### src/rtl/debug_dump_pkg.sv
// Shared definitions for the debug dump capture engine: FSM state codes,
// section codes and a width helper for parameter-derived port sizes.
package debug_dump_pkg;

  localparam int DEF_WORD_BYTES = 4;

  localparam logic [2:0] ST_IDLE  = 3'd0;
  localparam logic [2:0] ST_PC    = 3'd1;
  localparam logic [2:0] ST_REGS  = 3'd2;
  localparam logic [2:0] ST_MEM   = 3'd3;
  localparam logic [2:0] ST_CHK   = 3'd4;
  localparam logic [2:0] ST_DONE  = 3'd5;
  localparam logic [2:0] ST_ERROR = 3'd6;

  localparam logic [1:0] SEC_PC  = 2'd0;
  localparam logic [1:0] SEC_REG = 2'd1;
  localparam logic [1:0] SEC_MEM = 2'd2;

  // Index width for n entries, never narrower than one bit.
  function automatic int width_of(input int n);
    return (n > 1) ? $clog2(n) : 1;
  endfunction

endpackage

### src/rtl/byte_word_assembler.sv
// Collects WORD_BYTES bytes LSB-first into one word; o_word_done marks the cycle
// the final byte arrives, with o_word already containing that byte.
module byte_word_assembler
  import debug_dump_pkg::*;
#(
  parameter int WORD_BYTES = DEF_WORD_BYTES
) (
  input  logic                    i_clock,
  input  logic                    i_reset,
  input  logic                    i_clear,
  input  logic                    i_byte_valid,
  input  logic [7:0]              i_byte,
  output logic [8*WORD_BYTES-1:0] o_word,
  output logic                    o_word_done
);

  localparam int CW = width_of(WORD_BYTES);

  logic [CW-1:0]           byte_cnt;
  logic [8*WORD_BYTES-1:0] word_q;

  // NOTE: o_word gets a full default before the lane override, so no latch is inferred.
  always_comb begin
    o_word = word_q;
    for (int k = 0; k < WORD_BYTES; k++) begin
      if (byte_cnt == CW'(k)) o_word[8*k +: 8] = i_byte;
    end
    o_word_done = i_byte_valid && (byte_cnt == CW'(WORD_BYTES - 1));
  end

  always_ff @(posedge i_clock) begin
    if (i_reset || i_clear) begin
      byte_cnt <= '0;
      word_q   <= '0;
    end else if (i_byte_valid) begin
      word_q   <= o_word;
      byte_cnt <= o_word_done ? '0 : byte_cnt + 1'b1;
    end
  end

endmodule

### src/rtl/debug_dump_collector.sv
// Captures a PC/register/memory dump arriving byte-wise from a UART receiver.
// Defining DEBUG_DUMP_CHECKSUM_EN adds a trailing 8-bit checksum byte (CHK state).
module debug_dump_collector
  import debug_dump_pkg::*;
#(
  parameter int  WORD_BYTES     = DEF_WORD_BYTES,
  parameter int  REG_COUNT      = 32,
  parameter int  MEM_COUNT      = 32,
  parameter int  TIMEOUT_CYCLES = 200000,
  localparam int WW             = 8 * WORD_BYTES,
  localparam int DEPTH          = REG_COUNT + MEM_COUNT,
  localparam int AW             = width_of(DEPTH),
  localparam int IW             = width_of((REG_COUNT > MEM_COUNT) ? REG_COUNT : MEM_COUNT)
) (
  input  logic          i_clock,
  input  logic          i_reset,
  input  logic          i_start,
  input  logic          i_rx_done,
  input  logic [7:0]    i_rx_data,
  input  logic [AW-1:0] i_rd_addr,
  output logic [WW-1:0] o_rd_data,
  output logic [WW-1:0] o_pc,
  output logic          o_word_valid,
  output logic [WW-1:0] o_word,
  output logic [1:0]    o_section,
  output logic [IW-1:0] o_index,
  output logic          o_busy,
  output logic          o_done,
  output logic          o_timeout,
  output logic          o_chk_error
);

  localparam int TW = width_of(TIMEOUT_CYCLES);
`ifdef DEBUG_DUMP_CHECKSUM_EN
  localparam logic [2:0] END_ST = ST_CHK;
`else
  localparam logic [2:0] END_ST = ST_DONE;
`endif
  // Empty sections are skipped within the same transition.
  localparam logic [2:0] AFTER_REGS = (MEM_COUNT > 0) ? ST_MEM : END_ST;
  localparam logic [2:0] AFTER_PC   = (REG_COUNT > 0) ? ST_REGS : AFTER_REGS;

  logic [2:0]    state;
  logic [IW-1:0] idx;
  logic [TW-1:0] tmo_cnt;
  logic [WW-1:0] store [DEPTH];
  logic          start_go, byte_take, tmo_fire, word_done;
  logic [WW-1:0] asm_word;

  assign o_busy    = (state == ST_PC) || (state == ST_REGS) || (state == ST_MEM) || (state == ST_CHK);
  assign o_done    = (state == ST_DONE);
  assign o_timeout = (state == ST_ERROR);
  assign start_go  = i_start && ((state == ST_IDLE) || (state == ST_DONE) || (state == ST_ERROR));
  assign byte_take = i_rx_done && ((state == ST_PC) || (state == ST_REGS) || (state == ST_MEM));
  assign tmo_fire  = (TIMEOUT_CYCLES != 0) && o_busy && !i_rx_done &&
                     (tmo_cnt == TW'(TIMEOUT_CYCLES - 1));

  byte_word_assembler #(.WORD_BYTES(WORD_BYTES)) u_asm (
    .i_clock      (i_clock),
    .i_reset      (i_reset),
    .i_clear      (start_go || tmo_fire),
    .i_byte_valid (byte_take),
    .i_byte       (i_rx_data),
    .o_word       (asm_word),
    .o_word_done  (word_done)
  );

  always_ff @(posedge i_clock) begin
    if (i_reset) begin
      state        <= ST_IDLE;
      idx          <= '0;
      tmo_cnt      <= '0;
      o_pc         <= '0;
      o_word_valid <= 1'b0;
      o_word       <= '0;
      o_section    <= SEC_PC;
      o_index      <= '0;
    end else begin
      o_word_valid <= 1'b0;
      if (start_go) begin
        state   <= ST_PC;
        idx     <= '0;
        tmo_cnt <= '0;
      end else if (o_busy) begin
        if (i_rx_done)                tmo_cnt <= '0;
        else if (tmo_fire)            state   <= ST_ERROR;
        else if (TIMEOUT_CYCLES != 0) tmo_cnt <= tmo_cnt + 1'b1;

        if (state == ST_CHK && i_rx_done) state <= ST_DONE;

        if (word_done) begin
          o_word_valid <= 1'b1;
          o_word       <= asm_word;
          o_index      <= idx;
          case (state)
            ST_PC: begin
              o_section <= SEC_PC;
              o_pc      <= asm_word;
              state     <= AFTER_PC;
            end
            ST_REGS: begin
              o_section <= SEC_REG;
              if (idx == IW'(REG_COUNT - 1)) begin
                idx   <= '0;
                state <= AFTER_REGS;
              end else begin
                idx <= idx + 1'b1;
              end
            end
            default: begin
              o_section <= SEC_MEM;
              if (idx == IW'(MEM_COUNT - 1)) begin
                idx   <= '0;
                state <= END_ST;
              end else begin
                idx <= idx + 1'b1;
              end
            end
          endcase
        end
      end
    end
  end

  // NOTE: the capture store has no reset; a location is meaningful only after a dump writes it.
  always_ff @(posedge i_clock) begin
    if (!i_reset && word_done && state == ST_REGS)     store[AW'(idx)]                  <= asm_word;
    else if (!i_reset && word_done && state == ST_MEM) store[AW'(REG_COUNT) + AW'(idx)] <= asm_word;
  end

  always_ff @(posedge i_clock) begin
    if (i_reset)                                        o_rd_data <= '0;
    else if ({1'b0, i_rd_addr} < (AW + 1)'(DEPTH))      o_rd_data <= store[i_rd_addr];
    else                                                o_rd_data <= '0;
  end

`ifdef DEBUG_DUMP_CHECKSUM_EN
  logic [7:0] chk_sum;
  logic       chk_err;

  always_ff @(posedge i_clock) begin
    if (i_reset || start_go) begin
      chk_sum <= '0;
      chk_err <= 1'b0;
    end else if (byte_take) begin
      chk_sum <= chk_sum + i_rx_data;
    end else if (state == ST_CHK && i_rx_done) begin
      chk_err <= (i_rx_data != chk_sum);
    end
  end

  assign o_chk_error = chk_err;
`else
  assign o_chk_error = 1'b0;
`endif

endmodule

### config.mk
export PLATFORM = asap7
export DESIGN_NAME = debug_dump_collector
export DESIGN_NICKNAME = d
export VERILOG_FILES = /design/src/rtl/debug_dump_pkg.sv /design/src/rtl/byte_word_assembler.sv /design/src/rtl/debug_dump_collector.sv
export SDC_FILE = /design/constraint.sdc
export NUM_CORES = 2
export LEC_CHECK = 0
export ABC_AREA = 1
export BUFFER_PORTS_ARGS = -buffer_cell BUFx2_ASAP7_75t_R
export CELL_PAD_IN_SITES_DETAIL_PLACEMENT = 0
export CELL_PAD_IN_SITES_GLOBAL_PLACEMENT = 1
export CORE_MARGIN = 1
export CORE_UTILIZATION = 50
export CORNER = WC
export DETAILED_ROUTE_END_ITERATION = 8
export GPL_TIMING_DRIVEN = 0
export PLACE_DENSITY = 0.8
export SYNTH_ARGS = -nofsm -noshare
export SYNTH_HDL_FRONTEND = slang
export SYNTH_HIERARCHICAL = 1
export SYNTH_MINIMUM_KEEP_SIZE = 0
export SYNTH_SLANG_ARGS = --single-unit
export TNS_END_PERCENT = 5
### constraint.sdc
# times in ps, capacitances in fF
create_clock -name i_clock -period 1370 [get_ports i_clock]
set_clock_uncertainty 10 [all_clocks]
set_input_delay 68.5 -clock i_clock [delete_from_list [all_inputs] [get_ports i_clock]]
set_output_delay 68.5 -clock i_clock [all_outputs]
set_load 1 [all_outputs]
==> impl_metrics.csv <==
group,metric,value,unit
pwr,p_int,2530,uW
cells_and_area,post-route-util,53.6,%
yosys,avgSynthCellArea,0.129,um^2
yosys,synth-seq-cells,2212,
min_path,hp-class,"in2reg",
sta,layout_min_cycle_time,987,ps
worst_setup_path,critPathMostFrequentCell,"BUFx2",
yosys,synth_cell_types,41,
clock_tree,cts_tree,"done",
clock_tree,cts_num_sinks,2212,
run,drv_cap,0,
global_route,grt_pass1_wl,104000,um
worst_setup_path,worst-path-max-fanout,10,
drt,drtIter0Drc,3904,
cells_and_area,final_common_cell,"OAI21x1",
drt,wl_m2,21400,um
yosys,syn_nets,12825,
pwr,power_frac_clock,43.2,%
yosys,ys.flop_type,"DFFHQNx1",
pwr,leakage,22.0,uW
sta,slew_headroom,2.54,%
sta,worst_hold_slack,16.9,ps
placement,place_congestion,0.792,
cells_and_area,mostFrequentLayoutCells,"3083 x OAI21x1, 2212 x DFFHQNx1, 1799 x AO21x1",
floorplanning,die_area,0.00353,mm^2
drt,num_vias,143430,
cells_and_area,diodes,0,
cells_and_area,nets,13155,
global_route,grt_pass1_vias,111277,
global_route,grt.total_usage,27.2,%
yosys,yosysTopAreaCellShare,39.1,%
sta,tightest_slew,312,ps
cells_and_area,area_growth,6.80,%
sta,setup_tns,0,ps
sta,fin_ws,383,ps
clock_tree,cts_resized,0,
worst_setup_path,cp_slowest_cell,"BUFx2",
yosys,yosysTopAreaCell,"DFFHQNx1",
floorplanning,io_pins,126,
floorplanning,die_w,59.5,um
sta,setup_violations,0,
worst_setup_path,worst-endpoint-required,1516,ps
sta,hold_viol,0,
worst_setup_path,crit_type,"reg2reg",
clock_tree,cts_buffers,137,
min_path,whs_path_depth,7,
drt,dr.pass1.iters,7,
pwr,swShare,27.0,%
yosys,synthTopCellsByArea,"DFFHQNx1 39%, OAI21x1 22%, AO21x1 9.5%, NOR2x1 6.5%, NAND2x1 5.0%",
yosys,synthesis.area,0.00165,mm^2
placement,place_hpwl,61000,um
yosys,ys.warnings.count,33,
yosys,synth_async_sr_flop_share,0,%
global_route,grt_max_degree,25,
worst_setup_path,crit_chain,"NAND2x1, NAND2x1, NOR2x1, BUFx3, BUFx2, AND2x2, AND4x2, AND2x4, AND3x2, BUFx2, BUFx2, AO21x1, OAI21x1",
clock_tree,htreeDepth,4,
drt,dr_wl_m4,18500,um
worst_setup_path,rr_worst_depth,13,
sta,drv_slew,0,
drt,drcViolationCount,0,
yosys,synth_cells,12807,
clock_tree,clk_path_buf_depth,4,
worst_setup_path,cp.arrival,1133,ps
drt,wl_per_cell,6.06,um
run_status,outcome,"completed",
clock_tree,holdBufCountCts,45,
sta,fmax,1010,MHz
drt,wl_m3,34200,um
pwr,seq_power_share,43.5,%
pwr,power_frac_comb,13.4,%
cells_and_area,design_area,0.00176,mm^2
clock_tree,worstSkewPairLatency,178,ps
sta,rsz0062_at_grt,"no",
clock_tree,postCtsSetupRepairBufs,0,
drt,highest_layer,"M7",
pwr,peakVddDrop,0.00123,V
worst_setup_path,crit_path_start_kind,"register",
floorplanning,fp.dieH,59.5,um
drt,wl,84100,um
pwr,p_sw,943,uW
cells_and_area,drive_gt1_share,15.4,%
drt,vias_per_cell,10.3,
placement,placed_area,0.00168,mm^2
pwr,powerDensity,1980,mW/mm^2
global_route,grt_overflow,0,
clock_tree,root_buffer,"BUFx16f",
floorplanning,start_util,50.2,%
sta,final_min_period_over_clock_period,72.1,%
yosys,ys_seq_area_share,39.1,%
floorplanning,core-area,0.00329,mm^2
drt,postRouteAntennaNets,0,
placement,dp_worst_setup_slack,443,ps
placement,io_buffers,110,
worst_setup_path,slowest_delay,110,ps
worst_setup_path,crit_path_end_kind,"register",
floorplanning,rows,212,
clock_tree,cts.clk_slew.worst_paths,21,ps
==> sequential cells by signal, summed over array words and instances, names as in the netlist, 3 cells and up <==
name	cells
o_pc	32
store	2048
tmo_cnt	18
o_word	32
o_rd_data	32
idx	5
state	3
u_asm/word_q	32
o_index	5
==> through the flow <==
stage          std cells  total power (uW)
2_1_floorplan      12807              1830
3_3_place_gp       13555              1990
3_5_place_dp       13589              2000
4_1_cts            13873              3430
5_1_grt            13875              3490
6_report           13875              3490
==> cell usage after synthesis, types with 8 or more instances <==
library cell	number
AND2x2	26
AND3x1	18
AO21x1	1799
AOI211x1	224
AOI21x1	555
BUFx2	981
BUFx3	183
BUFx4	19
BUFx4f	18
BUFx5	24
BUFx6f	60
DFFHQNx1	2212
INVx1	1113
NAND2x1	937
NAND2x2	39
NAND3x1	18
NOR2x1	1228
NOR3x1	8
OA211x2	32
OA21x2	160
OAI21x1	3083
OAI22x1	13
OR2x2	8
==> worst paths after layout <==
| check | from | slack (ps) | to |
|---|---|---|---|
| hold / removal | i_rx_done | 17 | tmo_cnt[14] |
| hold reg to reg | u_asm/word_q[31] | 70 | u_asm/word_q[31] |
| setup reg to reg | state[0] | 383 | store[54][1] |
| setup / recovery | state[0] | 383 | store[54][1] |
==> worst max-delay path: cells and delay by family (launching register included) <==
kind	cells	cell delay, ps
AND/OR/NAND/NOR	7	399
buffers and inverters	4	340
flip-flops	1	105
AO/OA/AOI/OAI	2	78
==> power by group through the flow <==
stage	clock network, uW	registers, uW	logic, uW
2_1_floorplan	0	1570	265
3_3_place_gp	0	1570	424
3_5_place_dp	0	1570	432
4_1_cts	1480	1520	434
5_1_grt	1520	1520	449
6_report	1510	1520	467
==> kinds of logic after synthesis <==
group	count (synthesis)	share of synthesized area, %
AO/OA/AOI/OAI	5871	39.0
XOR/XNOR	2	0.0194
buffers and inverters	2415	9.36
flip-flops	2212	39.1
other	1	0.00265
AND/OR/NAND/NOR	2306	12.5
==> routing by layer <==
layer,GRT usage (%),vias to the layer above
M1,-,42976
M2,49.0,77297
M3,47.6,17872
M4,22.5,4262
M5,15.6,837
M6,1.61,186
M7,1.06,-
==> final cells by class <==
type | instances | area (um^2)
flip-flops and latches | 2212 | 645
well taps | 638 | 18.6
repair buffers | 191 | 18.9
multi-input cells | 8179 | 851
fillers | 16723 | 1520
plain buffers | 1293 | 105
inverters | 1122 | 49.7
clock inverters | 31 | 3.75
tie cells | 1 | 0.0437
clock buffers | 208 | 70.5
(Power assumes the default switching activity.)
